This design was run with a modified .lib file in place of the original IHP SG13G2 PDK's. Gate delays, capacitances and power were changed (see the excerpt below), so these are not the results of the original IHP SG13G2. The PDK's .lef, .gds and wire RC files are unchanged.

## src/rtl/f_pc_npc.sv

```systemverilog
// F-stage program counter with next-PC selection for a 5-stage MIPS pipeline.
// Branches and jumps resolve in D with one architectural delay slot.
module f_pc_npc #(
    parameter logic [31:0] PC_RESET = 32'h0000_3000,
    parameter logic [31:0] ADDR_LO  = 32'h0000_3000,
    parameter logic [31:0] ADDR_HI  = 32'h0000_6FFF
) (
    input  logic        clk,
    input  logic        reset,
    input  logic        D_stall,
    input  logic [31:0] D_PC,
    input  logic [2:0]  D_NPCop,
    input  logic [31:0] D_CMP_result,
    input  logic [15:0] D_imm16,
    input  logic [25:0] D_imm26,
    input  logic [31:0] D_rs_data,
    output logic [31:0] F_PC,
    output logic [31:0] D_PC8,
    output logic        F_PC_err
);

    localparam logic [2:0] NPC_SEQ = 3'd0;
    localparam logic [2:0] NPC_BR  = 3'd1;
    localparam logic [2:0] NPC_J   = 3'd2;
    localparam logic [2:0] NPC_JR  = 3'd3;

    // Word offset of a branch: sign-extended immediate scaled by 4.
    function automatic logic [31:0] branch_offset(input logic [15:0] imm);
        return {{14{imm[15]}}, imm, 2'b00};
    endfunction

    // A fetch address is illegal if misaligned or outside the instruction window.
    function automatic logic addr_illegal(input logic [31:0] addr);
        return (addr[1:0] != 2'b00) || (addr < ADDR_LO) || (addr > ADDR_HI);
    endfunction

    logic [31:0] f_pc_r;
    logic        f_pc_err_r;
    logic [31:0] pc4_s;
    logic [31:0] branch_tgt_s;
    logic [31:0] jump_tgt_s;
    logic [31:0] npc_s;
    logic        npc_bad_s;

    // Candidate targets; the branch base is the delay-slot address D_PC + 4.
    always_comb begin
        pc4_s        = f_pc_r + 32'd4;
        branch_tgt_s = D_PC + 32'd4 + branch_offset(D_imm16);
        jump_tgt_s   = {D_PC[31:28], D_imm26, 2'b00};
    end

    // Next-PC select; reserved opcodes fall back to sequential fetch.
    always_comb begin
        npc_s = pc4_s;
        case (D_NPCop)
            NPC_SEQ: npc_s = pc4_s;
            NPC_BR: begin
                if (D_CMP_result != 32'd0) begin
                    npc_s = branch_tgt_s;
                end else begin
                    npc_s = pc4_s;
                end
            end
            NPC_J:   npc_s = jump_tgt_s;
            NPC_JR:  npc_s = D_rs_data;
            default: npc_s = pc4_s;
        endcase
        npc_bad_s = addr_illegal(npc_s);
    end

    // PC and sticky error flag; a stall commits nothing so a branch re-resolves later.
    always_ff @(posedge clk or negedge reset) begin
        if (!reset) begin
            f_pc_r     <= PC_RESET;
            f_pc_err_r <= 1'b0;
        end else if (!D_stall) begin
            f_pc_r     <= npc_s;
            f_pc_err_r <= f_pc_err_r | npc_bad_s;
        end else begin
            f_pc_r     <= f_pc_r;
            f_pc_err_r <= f_pc_err_r;
        end
    end

    assign F_PC     = f_pc_r;
    assign F_PC_err = f_pc_err_r;
    assign D_PC8    = D_PC + 32'd8;

endmodule

```

## config.mk

```make
export PLATFORM = ihp-sg13g2
export DESIGN_NAME = f_pc_npc
export DESIGN_NICKNAME = d
export VERILOG_FILES = /design/src/rtl/f_pc_npc.sv
export SDC_FILE = /design/constraint.sdc
export NUM_CORES = 1
export LEC_CHECK = 0
export BUFFER_PORTS_ARGS = -buffer_cell sg13g2_buf_4
export CORE_UTILIZATION = 30
export DETAILED_ROUTE_END_ITERATION = 12
export LIB_FILES = /design/modified/sg13g2_stdcell_typ_1p20V_25C.lib
export SYNTH_ARGS = -nofsm -noshare
export SYNTH_HDL_FRONTEND = slang
export SYNTH_SLANG_ARGS = --single-unit
```

## constraint.sdc

```tcl
create_clock -name clk -period 1.55 [get_ports clk]
set_input_delay 0.0775 -clock clk [delete_from_list [all_inputs] [get_ports clk]]
set_output_delay 0.0775 -clock clk [all_outputs]
set_load 0.005 [all_outputs]
```

## ihp-sg13g2_excerpts/config.mk

```make
# Excerpt of ihp-sg13g2/config.mk
# The design's config.mk overrides what is set with ?=.
export DONT_USE_CELLS += \
sg13g2_lgcp_1 \
sg13g2_sighold \
sg13g2_slgcp_1 \
sg13g2_dfrbp_2
export MIN_ROUTING_LAYER    ?= Metal2
export MAX_ROUTING_LAYER    ?= Metal5
```

## ihp-sg13g2_excerpts/tech.lef

```lef
# Excerpt of ihp-sg13g2/lef/sg13g2_tech.lef
LAYER Metal1
  TYPE ROUTING ;
  DIRECTION HORIZONTAL ;
  PITCH 0.42 ;
  WIDTH 0.16 ;
END Metal1
LAYER Metal2
  TYPE ROUTING ;
  DIRECTION VERTICAL ;
  PITCH 0.48 ;
  WIDTH 0.20 ;
END Metal2
LAYER Metal3
  TYPE ROUTING ;
  DIRECTION HORIZONTAL ;
  PITCH 0.42 ;
  WIDTH 0.20 ;
END Metal3
LAYER Metal4
  TYPE ROUTING ;
  DIRECTION VERTICAL ;
  PITCH 0.48 ;
  WIDTH 0.20 ;
END Metal4
LAYER Metal5
  TYPE ROUTING ;
  DIRECTION HORIZONTAL ;
  PITCH 0.42 ;
  WIDTH 0.20 ;
END Metal5
# Excerpt of ihp-sg13g2/lef/sg13g2_stdcell.lef
SITE CoreSite
  CLASS CORE ;
  SIZE 0.48 BY 3.78 ;
END CoreSite
```

## ihp-sg13g2_excerpts/setRC.tcl

```tcl
# Excerpt of ihp-sg13g2/setRC.tcl
# kohm/um and pF/um, for estimates until the routed wires are extracted.
set_layer_rc -layer Metal2 -resistance 2.53519E-03 -capacitance 1.69121E-04
set_layer_rc -layer Metal3 -resistance 1.54329E-03 -capacitance 1.82832E-04
set_layer_rc -layer Metal4 -resistance 6.31424E-04 -capacitance 1.66454E-04
set_layer_rc -layer Metal5 -resistance 6.84051E-04 -capacitance 8.57431E-05
set_wire_rc -signal -resistance 2.07259E-03 -capacitance 1.73072E-04
set_wire_rc -clock -resistance 2.48603E-03 -capacitance 1.44812E-04
```

## ihp-sg13g2_excerpts/modified/cells.lib

```liberty
/* modified .lib (not the original values) */
/* An excerpt, not the whole library; the values are the modified ones that the flow read. Cells:
   for some kinds of gate, the type with the most total area after synthesis (run 1). Some cells of
   the worst setup path after synthesis (run 1) are included. Some of that path's arcs have their
   delay table, with only the index points near the path's slews and loads. Where several tables fit
   an arc's edges, the slowest sets its delay; tables that set no delay on this path are left out.
   The other tables are samples, cut to their first index points. Other cells, attributes and tables
   are omitted. */
/* /design/modified/sg13g2_stdcell_typ_1p20V_25C.lib (modified) */
library (sg13g2_stdcell_typ_1p20V_25C) {
  delay_model : table_lookup;
  capacitive_load_unit (1,pf);
  leakage_power_unit : "1pW";
  time_unit : "1ns";
  voltage_unit : "1V";
  nom_voltage : 1.2;
  power_lut_template (POWER_7x7ds1) {
    variable_1 : input_transition_time;
    variable_2 : total_output_net_capacitance;
  }
  lu_table_template (TIMING_DELAY_7x7ds1) {
    variable_1 : input_net_transition;
    variable_2 : total_output_net_capacitance;
  }
  power_lut_template (passive_POWER_7x1ds1) {
    variable_1 : input_transition_time;
  }
  cell (sg13g2_a21o_1) {
    area : 12.7008;
    pin (X) {
      direction : "output";
      function : "((A1*A2)+B1)";
      max_capacitance : 0.3;
      timing () {
        related_pin : "A2";
        timing_sense : positive_unate;
        timing_type : combinational;
        when : "!B1";
        cell_fall (TIMING_DELAY_7x7ds1) {
          index_1 ("0.0186, 0.0966");
          index_2 ("0.001, 0.0234, 0.039");
          values ( \
            "0.083459, 0.136977, 0.167007", \
            "0.109397, 0.163462, 0.19344" \
          );
        }
      }
    }
    pin (A1) {
      direction : "input";
      capacitance : 0.0017936;
    }
    pin (A2) {
      direction : "input";
      capacitance : 0.00185284;
    }
    pin (B1) {
      direction : "input";
      capacitance : 0.00173688;
    }
  }
  cell (sg13g2_a21oi_1) {
    area : 9.072;
    cell_leakage_power : 106.464;
    pin (Y) {
      direction : "output";
      function : "!((A1*A2)+B1)";
      max_capacitance : 0.3;
    }
    pin (A1) {
      direction : "input";
      capacitance : 0.00198919;
    }
    pin (A2) {
      direction : "input";
      capacitance : 0.00201266;
    }
    pin (B1) {
      direction : "input";
      capacitance : 0.00189967;
    }
  }
  cell (sg13g2_and2_1) {
    area : 9.072;
    cell_leakage_power : 90.8226;
    pin (X) {
      direction : "output";
      function : "(A*B)";
      max_capacitance : 0.3;
      timing () {
        related_pin : "A";
        timing_sense : positive_unate;
        timing_type : combinational;
        cell_rise (TIMING_DELAY_7x7ds1) {
          index_1 ("0.0186, 0.0966");
          index_2 ("0.001, 0.0234, 0.039");
          values ( \
            "0.0338117, 0.0688918, 0.0911804", \
            "0.0502285, 0.085805, 0.108055" \
          );
        }
      }
    }
    pin (A) {
      direction : "input";
      capacitance : 0.00170352;
    }
    pin (B) {
      direction : "input";
      capacitance : 0.0016992;
    }
  }
  cell (sg13g2_buf_1) {
    area : 7.2576;
    cell_leakage_power : 81.6346;
    pin (X) {
      direction : "output";
      function : "A";
      max_capacitance : 0.3;
    }
    pin (A) {
      direction : "input";
      capacitance : 0.00156174;
    }
  }
  cell (sg13g2_buf_4) {
    area : 14.5152;
    pin (X) {
      direction : "output";
      function : "A";
      max_capacitance : 1.2;
      timing () {
        related_pin : "A";
        timing_sense : positive_unate;
        timing_type : combinational;
        cell_rise (TIMING_DELAY_7x7ds1) {
          index_1 ("0.0186, 0.0966");
          index_2 ("0.001, 0.0936");
          values ( \
            "0.0446435, 0.0922774", \
            "0.0709141, 0.119293" \
          );
        }
      }
    }
    pin (A) {
      direction : "input";
      capacitance : 0.00255448;
    }
  }
  cell (sg13g2_dfrbpq_1) {
    area : 48.9888;
    cell_leakage_power : 326.73;
    pin (Q) {
      direction : "output";
      function : "IQ";
      max_capacitance : 0.3;
      timing () {
        related_pin : "CLK";
        timing_sense : non_unate;
        timing_type : rising_edge;
        cell_rise (TIMING_DELAY_7x7ds1) {
          index_1 ("0.0186, 0.0966, 0.174");
          index_2 ("0.001, 0.0234");
          values ( \
            "0.0875347, 0.124071", \
            "0.108574, 0.145433", \
            "0.122949, 0.15974" \
          );
        }
      }
    }
    pin (CLK) {
      direction : "input";
      capacitance : 0.00185569;
      internal_power () {
        rise_power (passive_POWER_7x1ds1) {
          index_1 ("0.0186, 0.0966");
          values ( \
            "0.0086165, 0.00831519" \
          );
        }
      }
    }
    pin (D) {
      direction : "input";
      capacitance : 0.000951145;
    }
    pin (RESET_B) {
      direction : "input";
      capacitance : 0.00340806;
    }
    ff (IQ,IQN) {
      clear : "RESET_B'";
      clocked_on : "CLK";
      next_state : "D";
    }
  }
  cell (sg13g2_inv_1) {
    area : 5.4432;
    cell_leakage_power : 52.9227;
    pin (Y) {
      direction : "output";
      function : "!(A)";
      max_capacitance : 0.3;
      timing () {
        related_pin : "A";
        timing_sense : negative_unate;
        timing_type : combinational;
        cell_rise (TIMING_DELAY_7x7ds1) {
          index_1 ("0.0186, 0.0966, 0.174");
          index_2 ("0.001, 0.0234");
          values ( \
            "0.0191252, 0.0789541", \
            "0.0370451, 0.118462", \
            "0.0459971, 0.149758" \
          );
        }
      }
    }
    pin (A) {
      direction : "input";
      capacitance : 0.00235131;
    }
  }
  cell (sg13g2_mux2_1) {
    area : 18.144;
    cell_leakage_power : 211.852;
    pin (X) {
      direction : "output";
      function : "(!S*A0)+(S*A1)";
      max_capacitance : 0.3;
      timing () {
        related_pin : "S";
        timing_sense : negative_unate;
        timing_type : combinational;
        when : "(A0 * !A1)";
        cell_rise (TIMING_DELAY_7x7ds1) {
          index_1 ("0.0186, 0.0966");
          index_2 ("0.001, 0.0234");
          values ( \
            "0.057781, 0.092402", \
            "0.0744315, 0.109104" \
          );
        }
      }
      internal_power () {
        related_pin : "S";
        rise_power (POWER_7x7ds1) {
          index_1 ("0.0186, 0.0966, 0.174");
          index_2 ("0.001, 0.0234");
          values ( \
            "0.0100752, 0.0104977", \
            "0.00997383, 0.0103749", \
            "0.0099392, 0.0102617" \
          );
        }
      }
    }
    pin (A0) {
      direction : "input";
      capacitance : 0.00278055;
    }
    pin (A1) {
      direction : "input";
      capacitance : 0.00288461;
    }
    pin (S) {
      direction : "input";
      capacitance : 0.00505031;
    }
  }
  cell (sg13g2_nand2_1) {
    area : 7.2576;
    cell_leakage_power : 59.3093;
    pin (Y) {
      direction : "output";
      function : "!(A*B)";
      max_capacitance : 0.3;
    }
    pin (A) {
      direction : "input";
      capacitance : 0.00239532;
    }
    pin (B) {
      direction : "input";
      capacitance : 0.00247184;
    }
  }
  cell (sg13g2_nand4_1) {
    area : 10.8864;
    pin (Y) {
      direction : "output";
      function : "!(A*B*C*D)";
      max_capacitance : 0.3;
      timing () {
        related_pin : "C";
        timing_sense : negative_unate;
        timing_type : combinational;
        cell_fall (TIMING_DELAY_7x7ds1) {
          index_1 ("0.0186, 0.0966, 0.174");
          index_2 ("0.001, 0.0234, 0.039");
          values ( \
            "0.0665193, 0.215976, 0.318882", \
            "0.0880656, 0.241166, 0.344422", \
            "0.103121, 0.263063, 0.366902" \
          );
        }
      }
    }
    pin (A) {
      direction : "input";
      capacitance : 0.00238295;
    }
    pin (B) {
      direction : "input";
      capacitance : 0.00249858;
    }
    pin (C) {
      direction : "input";
      capacitance : 0.00251413;
    }
    pin (D) {
      direction : "input";
      capacitance : 0.00248945;
    }
  }
  cell (sg13g2_nor2_1) {
    area : 7.2576;
    cell_leakage_power : 69.6557;
    pin (Y) {
      direction : "output";
      function : "!(A+B)";
      max_capacitance : 0.3;
    }
    pin (A) {
      direction : "input";
      capacitance : 0.00307109;
    }
    pin (B) {
      direction : "input";
      capacitance : 0.00294825;
    }
  }
  cell (sg13g2_nor3_1) {
    area : 9.072;
    pin (Y) {
      direction : "output";
      function : "!(A+B+C)";
      max_capacitance : 0.3;
      timing () {
        related_pin : "C";
        timing_sense : negative_unate;
        timing_type : combinational;
        cell_fall (TIMING_DELAY_7x7ds1) {
          index_1 ("0.0186, 0.0966, 0.174");
          index_2 ("0.001, 0.0234");
          values ( \
            "0.018614, 0.0571795", \
            "0.0369903, 0.0931655", \
            "0.046652, 0.119954" \
          );
        }
      }
    }
    pin (A) {
      direction : "input";
      capacitance : 0.00304109;
    }
    pin (B) {
      direction : "input";
      capacitance : 0.00305248;
    }
    pin (C) {
      direction : "input";
      capacitance : 0.00292775;
    }
  }
  cell (sg13g2_o21ai_1) {
    area : 9.072;
    cell_leakage_power : 111.443;
    pin (Y) {
      direction : "output";
      function : "!((A1+A2)*B1)";
      max_capacitance : 0.3;
      timing () {
        related_pin : "A1";
        timing_sense : negative_unate;
        timing_type : combinational;
        cell_rise (TIMING_DELAY_7x7ds1) {
          index_1 ("0.0186, 0.0966");
          index_2 ("0.001, 0.0234, 0.039");
          values ( \
            "0.0528048, 0.176665, 0.261477", \
            "0.0753252, 0.202265, 0.287301" \
          );
        }
      }
    }
    pin (A1) {
      direction : "input";
      capacitance : 0.00232637;
    }
    pin (A2) {
      direction : "input";
      capacitance : 0.00230501;
    }
    pin (B1) {
      direction : "input";
      capacitance : 0.00221464;
    }
  }
  cell (sg13g2_or4_1) {
    area : 14.5152;
    cell_leakage_power : 94.3228;
    pin (X) {
      direction : "output";
      function : "(A+B+C+D)";
      max_capacitance : 0.3;
      timing () {
        related_pin : "B";
        timing_sense : positive_unate;
        timing_type : combinational;
        cell_fall (TIMING_DELAY_7x7ds1) {
          index_1 ("0.0186, 0.0966, 0.174");
          index_2 ("0.001, 0.0234");
          values ( \
            "0.13962, 0.206559", \
            "0.160045, 0.227105", \
            "0.175296, 0.242825" \
          );
        }
      }
    }
    pin (A) {
      direction : "input";
      capacitance : 0.00201852;
    }
    pin (B) {
      direction : "input";
      capacitance : 0.00194778;
    }
    pin (C) {
      direction : "input";
      capacitance : 0.00192222;
    }
    pin (D) {
      direction : "input";
      capacitance : 0.00185819;
    }
  }
  cell (sg13g2_xnor2_1) {
    area : 14.5152;
    cell_leakage_power : 202.558;
    pin (Y) {
      direction : "output";
      function : "!(A^B)";
      max_capacitance : 0.3;
      internal_power () {
        related_pin : "B";
        rise_power (POWER_7x7ds1) {
          index_1 ("0.0186, 0.0966, 0.174");
          index_2 ("0.001, 0.0234, 0.039");
          values ( \
            "0.00628418, 0.00625806, 0.00611549", \
            "0.0060178, 0.00614234, 0.00611208", \
            "0.00602221, 0.00615336, 0.00610992" \
          );
        }
      }
    }
    pin (A) {
      direction : "input";
      capacitance : 0.00393525;
    }
    pin (B) {
      direction : "input";
      capacitance : 0.00356182;
    }
  }
  cell (sg13g2_xor2_1) {
    area : 14.5152;
    pin (X) {
      direction : "output";
      function : "(A^B)";
      max_capacitance : 0.3;
      timing () {
        related_pin : "B";
        timing_sense : positive_unate;
        timing_type : combinational;
        when : "!A";
        cell_rise (TIMING_DELAY_7x7ds1) {
          index_1 ("0.0186, 0.0966, 0.174");
          index_2 ("0.001, 0.0234, 0.039");
          values ( \
            "0.0434181, 0.117941, 0.169486", \
            "0.0615821, 0.137365, 0.189346", \
            "0.0739314, 0.149758, 0.201733" \
          );
        }
      }
    }
    pin (A) {
      direction : "input";
      capacitance : 0.00402169;
    }
    pin (B) {
      direction : "input";
      capacitance : 0.00359493;
    }
  }
}
```

The following results are with the modified .lib, not the original.
Use of the excerpt's cells after synthesis (run 1)
{"lib_cell": "dfrbpq_1", "count": 33, "area_um2": 1616.6}
{"lib_cell": "xnor2_1", "count": 65, "area_um2": 943.5}
{"lib_cell": "mux2_1", "count": 47, "area_um2": 852.8}
{"lib_cell": "o21ai_1", "count": 66, "area_um2": 598.8}
{"lib_cell": "nand2_1", "count": 70, "area_um2": 508.0}
{"lib_cell": "a21oi_1", "count": 55, "area_um2": 499.0}
{"lib_cell": "xor2_1", "count": 32, "area_um2": 464.5}
{"lib_cell": "buf_1", "count": 61, "area_um2": 442.7}
{"lib_cell": "nor2_1", "count": 49, "area_um2": 355.6}
{"lib_cell": "and2_1", "count": 33, "area_um2": 299.4}
{"lib_cell": "nand4_1", "count": 23, "area_um2": 250.4}
{"lib_cell": "nor3_1", "count": 27, "area_um2": 244.9}
{"lib_cell": "inv_1", "count": 33, "area_um2": 179.6}
{"lib_cell": "buf_4", "count": 11, "area_um2": 159.7}
{"lib_cell": "or4_1", "count": 10, "area_um2": 145.2}
{"lib_cell": "a21o_1", "count": 10, "area_um2": 127.0}
{"lib_cell": "other types (21)", "count": 229, "area_um2": 2816.8}
{"lib_cell": "all cells", "count": 854, "area_um2": 10504.4}

Cell delays on the worst setup path before layout (run 1)
No wires, ideal clock.
{"block": "synth_path_start", "kind": "input port to flip-flop", "input_arrival_ns": 0.0775}
{"lib_cell": "buf_8", "arc": "A->X", "edge_in_out": "rise->rise", "in_slew_ns": 0.0000, "fanout": 8, "load_pF": 0.0207, "arc_delay_ns": 0.0344}
{"lib_cell": "xor2_1", "arc": "B->X", "edge_in_out": "rise->rise", "in_slew_ns": 0.0145, "fanout": 4, "load_pF": 0.0112, "arc_delay_ns": 0.0764}
{"lib_cell": "mux2_1", "arc": "S->X", "edge_in_out": "rise->fall", "in_slew_ns": 0.0694, "fanout": 2, "load_pF": 0.0038, "arc_delay_ns": 0.0843}
{"lib_cell": "a21o_1", "arc": "A2->X", "edge_in_out": "fall->fall", "in_slew_ns": 0.0188, "fanout": 2, "load_pF": 0.0040, "arc_delay_ns": 0.0906}
{"lib_cell": "a221oi_1", "arc": "A2->Y", "edge_in_out": "fall->rise", "in_slew_ns": 0.0252, "fanout": 1, "load_pF": 0.0027, "arc_delay_ns": 0.1129}
{"lib_cell": "buf_4", "arc": "A->X", "edge_in_out": "rise->rise", "in_slew_ns": 0.0866, "fanout": 6, "load_pF": 0.0177, "arc_delay_ns": 0.0762}
{"lib_cell": "nor3_1", "arc": "C->Y", "edge_in_out": "rise->fall", "in_slew_ns": 0.0236, "fanout": 1, "load_pF": 0.0050, "arc_delay_ns": 0.0269}
{"lib_cell": "mux2_1", "arc": "S->X", "edge_in_out": "fall->rise", "in_slew_ns": 0.0244, "fanout": 1, "load_pF": 0.0026, "arc_delay_ns": 0.0615}
{"lib_cell": "nand4_1", "arc": "C->Y", "edge_in_out": "rise->fall", "in_slew_ns": 0.0153, "fanout": 2, "load_pF": 0.0048, "arc_delay_ns": 0.0913}
{"lib_cell": "or4_1", "arc": "A->X", "edge_in_out": "fall->fall", "in_slew_ns": 0.0777, "fanout": 1, "load_pF": 0.0019, "arc_delay_ns": 0.1615}
{"lib_cell": "or4_1", "arc": "B->X", "edge_in_out": "fall->fall", "in_slew_ns": 0.0298, "fanout": 1, "load_pF": 0.0057, "arc_delay_ns": 0.1566}
{"lib_cell": "nor4_2", "arc": "C->Y", "edge_in_out": "fall->rise", "in_slew_ns": 0.0390, "fanout": 1, "load_pF": 0.0020, "arc_delay_ns": 0.0810}
{"lib_cell": "a22oi_1", "arc": "B2->Y", "edge_in_out": "rise->fall", "in_slew_ns": 0.0639, "fanout": 1, "load_pF": 0.0010, "arc_delay_ns": 0.0407}
{"block": "synth_capture", "arrival_ns": 1.1718, "required_time_ns": 1.4812, "path_slack_ns": 0.3094}

The following results are with the modified .lib, not the original.
==> results of run 1 <==
[metrics by stage]
stage / total power [W] / setup slack (ns) / util (%)
after global routing: 0.00323 / 0.00756 / 37.7
after CTS: 0.00304 / 0.143 / 37.7
after floorplan: 0.00186 / 0.309 / -
after global placement: 0.00242 / 0.0676 / 36.9
final: 0.00302 / 0.144 / 37.7
after detailed placement: 0.00243 / 0.0668 / 36.9
[final timing paths]
check | endpoint | cells after the start | start
setup / recovery | F_PC_err | 13 | D_imm16[5]
hold / removal | F_PC[3] | 1 | reset
setup reg to reg | F_PC_err | 12 | F_PC[2]
hold reg to reg | F_PC[26] | 1 | F_PC[26]
max in group asynchronous | F_PC[30] | 4 | reset
min in group clk | F_PC[26] | 1 | F_PC[26]
[layer usage]
layer	global-route usage [%]	vias to the layer above	wire length (um)	share of wire [%]
Metal5	0	-	0	0
Metal1	-	3353	-	-
Metal3	13.3	120	14100	48
Metal2	18.2	2955	14700	50
Metal4	0	0	784	2.6
[report_power, final]
group,total (W),switching [W],internal (W)
Sequential,0.00116,0.000113,0.00105
Clock,0.000589,0.000189,0.000399
Combinational,0.00127,0.000601,0.000665
[kinds of logic (layout without fill, tap and decap cells)]
logic type / count (synthesis) / after routing / synth area share [%]
AND/OR/NAND/NOR: 347 / 347 / 31.0
AO/OA/AOI/OAI: 185 / 185 / 18.2
buffers and inverters: 145 / 326 / 13.8
XOR/XNOR: 97 / 97 / 13.4
multiplexers: 47 / 47 / 8.12
flip-flops: 33 / 33 / 15.4
[state kept, by name, summed over array words and instances, names as in the netlist]
| signal | cells |
|---|---|
| F_PC | 32 |
| F_PC_err | 1 |
[Yosys cell counts, drive strengths merged]
library cell | number | area share (%)
nand2 | 72 | 5.0
dfrbpq | 33 | 15
a21oi | 55 | 4.7
nor2 | 51 | 3.6
and4 | 9 | 1.3
a221oi | 29 | 4.0
xnor2 | 65 | 9.0
buf | 112 | 12
mux2 | 47 | 8.1
o21ai | 66 | 5.7
inv | 33 | 1.7
or4 | 12 | 1.7
nand3b | 4 | 0.48
or3 | 8 | 0.98
and2 | 33 | 2.8
xor2 | 32 | 4.4
nand2b | 20 | 1.7
nor4 | 17 | 2.0
nor2b | 10 | 0.86
and3 | 11 | 1.3
nand4 | 23 | 2.4
nand3 | 35 | 3.0
a22oi | 25 | 2.6
or2 | 12 | 1.0
a21o | 10 | 1.2
nor3 | 30 | 2.8
[final cells by class]
type                            count  area [um^2]
Clock buffer                       16          276
Timing Repair Buffer              277         3520
Inverter                           33          180
Sequential cell                    33         1620
Multi-Input combinational cell    676         7440
Fill cell                        2334        21600
==> results.txt, run 1 <==
Status = complete, no violations
CTS Buffer Depth = 2
Worst-path clk slew = 0.01 ns
Top cell family by delay on the critical path = compound AO/OA/AOI/OAI gates
Via count = 6428
Final #Nets = 1174
Register-to-Register Setup Slack = 0.15 ns
Worst path buffer plus inverter count = 2
DR DRC count = 0
Inserted Clock Buffers = 9
Wire length per cell = 28.6 um
Commonest non-fill, non-tap cell in the layout = buf_4
Crit-path max FO = 8
Total track usage = 7.76%
Cells after DPL = 1019
# Max-Cap Violations = 0
Vias in the first global route = 6624
Io pins = 209
Post-CTS Hold Buffers = 0
Share of layout cells above drive strength 1 = 23.0%
Core ar. = 34600 um^2
Largest net degree at the start of global routing = 9
Unrepaired setup endpoints after global routing = no
Kind of critical path = in2reg
CTS root buf = buf_8
Cells along the critical path = buf_4 -> xor2_1 -> mux2_1 -> a21o_1 -> a221oi_1 -> buf_1 -> nor2_1 -> a221oi_1 -> a21o_1 -> nand4_1 -> or4_1 -> nor4_2 -> a22oi_1
Clock Skew = 0.00106 ns
Detailed placement HPWL = 25900 um
Mapped Area = 10500 um^2
Max-slew violations = 0
Final setup fails = 0
Design area = 13000 um^2
Starting Density = 30.4%
Post-CTS sizing = 0
Antenna violations before repair = 0
Max-fanout violation count = 0
Site Rows = 49
CTS tree = done
Mapped Cells = 854
Antenna-violating nets left = 0
Pwr dens = 232 nW/um^2
Number of setup buffers added after CTS = 0
Final std cells w/o fill = 1035
GRT overflow = 0
Min-Delay Path Class = in2async
Avg Cell Area, Syn = 12.3 um^2
Diode count = 0
Worst slew pin tran = 0.219 ns
Post-synthesis cell type count = 37
Hold Slack = 0.0984 ns
Static leakage = 1080 nW
Drt pass-1 iters = 4
Deepest level of the CTS H-tree = 3
Clock latency on the worst-skew pair = 0.09 ns
Area post-placement = 12800 um^2
Most frequent cells in the layout = buf_4, nand2_1, buf_1
Num tapcells = 0
GP Congestion = 0.591
Max Fclk = 0.711 GHz
DIE HEIGHT = 222 um
Rel. slew slack = 91.3%
TNS Setup = 0 ns
Worst path required time = 1.57 ns
Number of synthesis warnings = 1
Final WL = 29600 um
First-pass GRT wire length = 44400 um
Clock sink count = 33
Nature of the critical path endpoint = register
Post-Syn Nets = 998
Maximum vdd ir drop = 4.83 mV
Synth-to-layout area growth = 24.1%
Post-synthesis sequential area ratio = 15.4%
Die W = 222 um
CP max stage delay = 0.17 ns
Worst Path Arrival = 1.43 ns
Vias per cell = 6.21
Period utilization = 90.7%
Iter 0 DRT Violations = 360
Critical Path Source Type = input pin
IO buf count = 208
Die area = 49300 um^2
#FFs+latches synth = 33
CP max stage cell = a221oi_1
Final Hold Fails = 0
Tmin final = 1.41 ns
(Power assumes the default switching activity.)
==> run 2: changes to the inputs <==
--- a/config.mk
+++ b/config.mk
@@ -7,6 +7,7 @@
 export LEC_CHECK = 0
 export BUFFER_PORTS_ARGS = -buffer_cell sg13g2_buf_4
 export CORE_UTILIZATION = 30
+export CTS_BUF_LIST = sg13g2_buf_4 sg13g2_buf_8 sg13g2_buf_16
 export DETAILED_ROUTE_END_ITERATION = 12
 export LIB_FILES = /design/modified/sg13g2_stdcell_typ_1p20V_25C.lib
 export SYNTH_ARGS = -nofsm -noshare
The following results are with the modified .lib, not the original.
==> results.txt, run 2 (synthesized netlist as in run 1, its figures left out) <==
Worst slew pin tran = 0.219 ns (about the same)
Most frequent cells in the layout = buf_4, nand2_1, buf_1 (unchanged)
Final #Nets = 1174 (unchanged)
Metal4 WL = 604 um (was 784 um)
Max-fanout violation count = 0 (unchanged)
Period utilization = 90.2% (was 90.7%)
Max Fclk = 0.715 GHz (was 0.711 GHz)
GP Congestion = 0.591 (unchanged)
Worst path required time = 1.57 ns (about the same)
Drt pass-1 iters = 4 (unchanged)
Antenna violations before repair = 0 (unchanged)
First-pass GRT wire length = 44300 um (was 44400 um)
CTS Buffer Depth = 2 (unchanged)
Rel. slew slack = 91.3% (about the same)
Critical Path Source Type = register (was input pin)
Logic gate share of total power = 42.7% (was 42.0%)
Synth-to-layout area growth = 23.8% (was 24.1%)
Detailed placement HPWL = 25900 um (unchanged)
IO buf count = 208 (unchanged)
CTS tree = done (unchanged)
CTS root buf = buf_8 (unchanged)
Clock Skew = 0.00144 ns (was 0.00106 ns)
Vias in the first global route = 6622 (was 6624)
Post-CTS Hold Buffers = 0 (unchanged)
Maximum vdd ir drop = 4.70 mV (was 4.83 mV)
TNS Setup = 0 ns (unchanged)
Num tapcells = 0 (unchanged)
# Max-Cap Violations = 0 (unchanged)
Tmin final = 1.40 ns (was 1.41 ns)
Via count = 6427 (was 6428)
Die area = 49300 um^2 (unchanged)
Unrepaired setup endpoints after global routing = no (unchanged)
Clock sink count = 33 (unchanged)
Total track usage = 7.73% (was 7.76%)
Clk pwr share = 18.2% (was 19.5%)
CP max stage delay = 0.18 ns (was 0.17 ns)
Kind of critical path = reg2reg (was in2reg)
Site Rows = 49 (unchanged)
Metal2 wire length = 14800 um (was 14700 um)
Share of layout cells above drive strength 1 = 22.3% (was 23.0%)
Final Hold Fails = 0 (unchanged)
Metal3 WL = 14200 um (was 14100 um)
Max-slew violations = 0 (unchanged)
Vias per cell = 6.21 (about the same)
Die W = 222 um (unchanged)
Cells along the critical path = and4_1 -> nand4_1 -> nor3_2 -> and4_1 -> nand2_1 -> xnor2_1 -> a221oi_1 -> nand4_1 -> or3_2 -> nor4_2 -> a22oi_1 (was buf_4 -> xor2_1 -> mux2_1 -> a21o_1 -> a221oi_1 -> buf_1 -> nor2_1 -> a221oi_1 -> a21o_1 -> nand4_1 -> or4_1 -> nor4_2 -> a22oi_1)
DR DRC count = 0 (unchanged)
Commonest non-fill, non-tap cell in the layout = buf_4 (unchanged)
Largest register FFs = 32 (unchanged)
Seq pwr share = 39.1% (was 38.5%)
Final WL = 29500 um (was 29600 um)
Nature of the critical path endpoint = register (unchanged)
CP max stage cell = nor3_2 (was a221oi_1)
DIE HEIGHT = 222 um (unchanged)
Worst-path clk slew = 0.01 ns (about the same)
Inserted Clock Buffers = 9 (unchanged)
Status = complete, no violations (unchanged)
Int Power = 0.00206 W (was 0.00211 W)
Pwr dens = 228 nW/um^2 (was 232 nW/um^2)
Wire length per cell = 28.5 um (was 28.6 um)
Min-Delay Path Class = in2async (unchanged)
Diode count = 0 (unchanged)
Deepest level of the CTS H-tree = 3 (unchanged)
Starting Density = 30.4% (unchanged)
Crit-path max FO = 7 (was 8)
Antenna-violating nets left = 0 (unchanged)
Core ar. = 34600 um^2 (unchanged)
GRT overflow = 0 (unchanged)
Largest net degree at the start of global routing = 9 (unchanged)
Worst Path Arrival = 1.42 ns (was 1.43 ns)
Iter 0 DRT Violations = 382 (was 360)
Final setup fails = 0 (unchanged)
Clock latency on the worst-skew pair = 0.09 ns (about the same)
Io pins = 209 (unchanged)
Sw Share = 30.4% (was 29.9%)
NetSw = 0.000900 W (was 0.000903 W)
Static leakage = 1080 nW (about the same)
Design Power = 0.00296 W (was 0.00302 W)
==> run 2: routing by layer <==
layer	vias to the layer above	global-route usage, %	part of all wire [%]
Metal1	3353	-	-
Metal2	2968	18.1	50
Metal3	106	13.3	48
Metal4	0	0	2.0
Metal5	-	0	0
==> run 2: cell type report <==
cell class	instances	area, um^2
timing repair buffer	277	3520
fill	2334	21600
multi-input combinational	676	7440
clock buffer	9	212
inverter	33	180
clock inverter	7	38.1
sequential	33	1620
==> run 2: what timing repair did <==
item / 4_1_cts / 5_1_grt
endpoints found under the hold margin: 0 / 0
setup endpoints to repair: 0 / 2
setup buffers: 0 / 0
gates resized for setup: 0 / 0
==> run 2: worst max-delay path: cells and delay by family (launching register included) <==
family,cells,cell delay (ns)
AOI/OAI and AO/OA,2,0.16
xor gates and xnor gates,1,0.05
DFF,1,0.13
and+or+nand+nor,8,1.00
==> run 2: power by group through the flow <==
stage,clock network [W],registers [W],logic (W)
floorplan,0,0.00112,0.000740
global placement,0,0.00116,0.00127
detailed placement,0,0.00116,0.00127
CTS,0.000550,0.00116,0.00128
global route,0.000591,0.00118,0.00141
finish,0.000540,0.00116,0.00127
==> run 2: through the flow <==
stage	utilization (%)	worst slack [ns]	instance area [um^2]	instances	hold WS [ns]
floorplan	-	0.309	10500	854	0.132
global placement	36.9	0.0676	12800	1019	0.170
detailed placement	36.9	0.0668	12800	1019	0.177
CTS	37.6	0.143	13000	1035	0.0901
global route	37.6	0.00801	13000	1035	0.0886
finish	37.6	0.152	13000	1035	0.0977
==> run 2: worst paths after layout <==
check / from / endpoint / slack [ns] / depth (start not counted)
setup / recovery: F_PC[3] / F_PC_err / 0.15 / 11
hold / removal: reset / F_PC[6] / 0.1 / 1
setup reg to reg: F_PC[3] / F_PC_err / 0.15 / 11
hold reg to reg: F_PC[26] / F_PC[26] / 0.18 / 1
max in group asynchronous: reset / F_PC[31] / 1.12 / 4
min in group clk: F_PC[26] / F_PC[26] / 0.18 / 1
==> run 3: changes to the inputs <==
==> constraint.sdc (replaced) <==
create_clock -name clk -period 1.44 [get_ports clk]
set_input_delay 0.072 -clock clk [delete_from_list [all_inputs] [get_ports clk]]
set_output_delay 0.072 -clock clk [all_outputs]
set_load 0.005 [all_outputs]
The following results are with the modified .lib, not the original.
==> results.txt, run 3 (synthesized netlist as in run 1, its figures left out) <==
Antenna-violating nets left = 0 (unchanged)
Post-route setup slack = 0.0834 ns (was 0.152 ns)
Worst slack at placement = -0.0656 ns (was 0.0668 ns)
CTS root buf = buf_8 (unchanged)
Antenna violations before repair = 0 (unchanged)
Largest register FFs = 32 (unchanged)
Worst R2R Path Depth = 12 (was 11)
Synth-to-layout area growth = 25.4% (was 23.8%)
Max Fclk = 0.737 GHz
Min-Delay Path Class = in2async (unchanged)
# fillers = 2326 (was 2334)
Core ar. = 34600 um^2 (unchanged)
Vias in the first global route = 6801 (was 6622)
Maximum vdd ir drop = 3.32 mV (was 4.70 mV)
Static leakage = 1070 nW (was 1080 nW)
Design Power = 0.00323 W (was 0.00296 W)
IO buf count = 208 (unchanged)
Clock Skew = 0.00303 ns (was 0.00144 ns)
# Max-Cap Violations = 0 (unchanged)
Max-fanout violation count = 0 (unchanged)
Rel. slew slack = 92.4% (was 91.3%)
Die area = 49300 um^2 (unchanged)
Die W = 222 um (unchanged)
Total track usage = 7.95% (was 7.73%)
Nature of the critical path endpoint = register (unchanged)
Num tapcells = 0 (unchanged)
Share of layout cells above drive strength 1 = 22.3% (about the same)
Metal3 WL = 14300 um (was 14200 um)
Worst R2R End = F_PC_err (unchanged)
Final #Nets = 1195 (was 1174)
Clock sink count = 33 (unchanged)
Area post-placement = 12900 um^2 (was 12800 um^2)
Multi-input logic area = 7450 um^2 (was 7440 um^2)
Site Rows = 49 (unchanged)
Most frequent cells in the layout = buf_4, buf_1, nand2_1 (was buf_4, nand2_1, buf_1)
DIE HEIGHT = 222 um (unchanged)
Drt pass-1 iters = 5 (was 4)
First-pass GRT wire length = 45600 um (was 44300 um)
Cells after DPL = 1037 (was 1019)
Critical Path Source Type = input pin (was register)
Tmin final = 1.36 ns
Top routing layer used = Metal4 (unchanged)
Starting Density = 30.4% (unchanged)
Period utilization = 94.2%
Final WL = 30000 um (was 29500 um)
Iter 0 DRT Violations = 436 (was 382)
Diode count = 0 (unchanged)
Critical Path Start = D_CMP_result[8] (was F_PC[3])
Wire length per cell = 28.4 um (was 28.5 um)
Worst slew pin tran = 0.190 ns (was 0.219 ns)
Final Hold Fails = 0 (unchanged)
Worst setup path endpoint = F_PC_err (unchanged)
GRT overflow = 0 (unchanged)
Design area = 13200 um^2 (was 13000 um^2)
Final std cells w/o fill = 1056 (was 1035)
Metal4 WL = 907 um (was 604 um)
Kind of critical path = in2reg (was reg2reg)
Via count = 6608 (was 6427)
Unrepaired setup endpoints after global routing = no (unchanged)
GP Congestion = 0.590 (was 0.591)
DR DRC count = 0 (unchanged)
Final Core Density = 38.1% (was 37.6%)
Register-to-Register Setup Slack = 0.12 ns (was 0.15 ns)
CTS Buffer Depth = 2 (unchanged)
Commonest non-fill, non-tap cell in the layout = buf_4 (unchanged)
Status = complete, no violations (unchanged)
Deepest level of the CTS H-tree = 3 (unchanged)
Worst Path Arrival = 1.38 ns (was 1.42 ns)
Final setup fails = 0 (unchanged)
Metal2 wire length = 14800 um (about the same)
Crit-path max FO = 8 (was 7)
Io pins = 209 (unchanged)
Pwr dens = 245 nW/um^2 (was 228 nW/um^2)
Post-CTS Hold Buffers = 0 (unchanged)
Max-slew violations = 0 (unchanged)
Worst-path clk slew = 0.01 ns (about the same)
Clock latency on the worst-skew pair = 0.09 ns (about the same)
Detailed placement HPWL = 26100 um (was 25900 um)
CTS tree = done (unchanged)
R2r startpoint = F_PC[3] (unchanged)
Register area = 1620 um^2 (unchanged)
Worst path required time = 1.46 ns (was 1.57 ns)
Vias per cell = 6.26 (was 6.21)
Largest net degree at the start of global routing = 9 (unchanged)
Inserted Clock Buffers = 9 (unchanged)
[run 3: final cells by class]
cell class | count | share of cell area [%]
inverter | 33 | 1.36
clock buffer | 9 | 1.61
clock inverter | 7 | 0.289
sequential | 33 | 12.3
multi-input combinational | 676 | 56.5
timing repair buffer | 298 | 27.9
[run 3: repair_timing]
item,CTS,global route
setup buffers,0,3
endpoints found under the setup margin,0,5
gates resized for setup,0,2
[run 3: worst max-delay path, cell delays in order]
cell and delay (ns):
buf_4 0.04, nor4_1 0.13, nand4_1 0.15, o21ai_1 0.10
buf_2 0.07, or2_1 0.09, buf_1 0.11, buf_1 0.09
or4_1 0.08, nand4_1 0.14, or3_2 0.16, nor4_2 0.10
a22oi_1 0.05
[run 3: worst min path at each step]
stage,to,cells past startpoint,slack (ns)
after global placement,F_PC[12],2,0.17
after global routing,F_PC[11],1,0.09
final,F_PC[11],1,0.09
after CTS,F_PC[11],1,0.09
after detailed placement,F_PC[7],2,0.17
after floorplan,F_PC[0],0,0.13
[run 3: routing by layer]
layer | vias to the layer above | GRT usage, %
Metal5 | - | 0
Metal3 | 159 | 13.5
Metal2 | 3058 | 18.8
Metal1 | 3391 | -
Metal4 | 0 | 0
[run 3: where the power goes]
| part | switching (W) | internal, W | total [W] |
|---|---|---|---|
| Combinational | 0.000659 | 0.000730 | 0.00139 |
| Clock | 0.000211 | 0.000376 | 0.000588 |
| Sequential | 0.000121 | 0.00113 | 0.00125 |
| Total | 0.000990 | 0.00223 | 0.00323 |
[run 3: through the flow]
step,hold slack (ns),TNS (ns)
final,0.0933,0
after detailed placement,0.171,-0.0656
after floorplan,0.126,0
after global routing,0.0877,0
after global placement,0.172,-0.0159
after CTS,0.0907,0
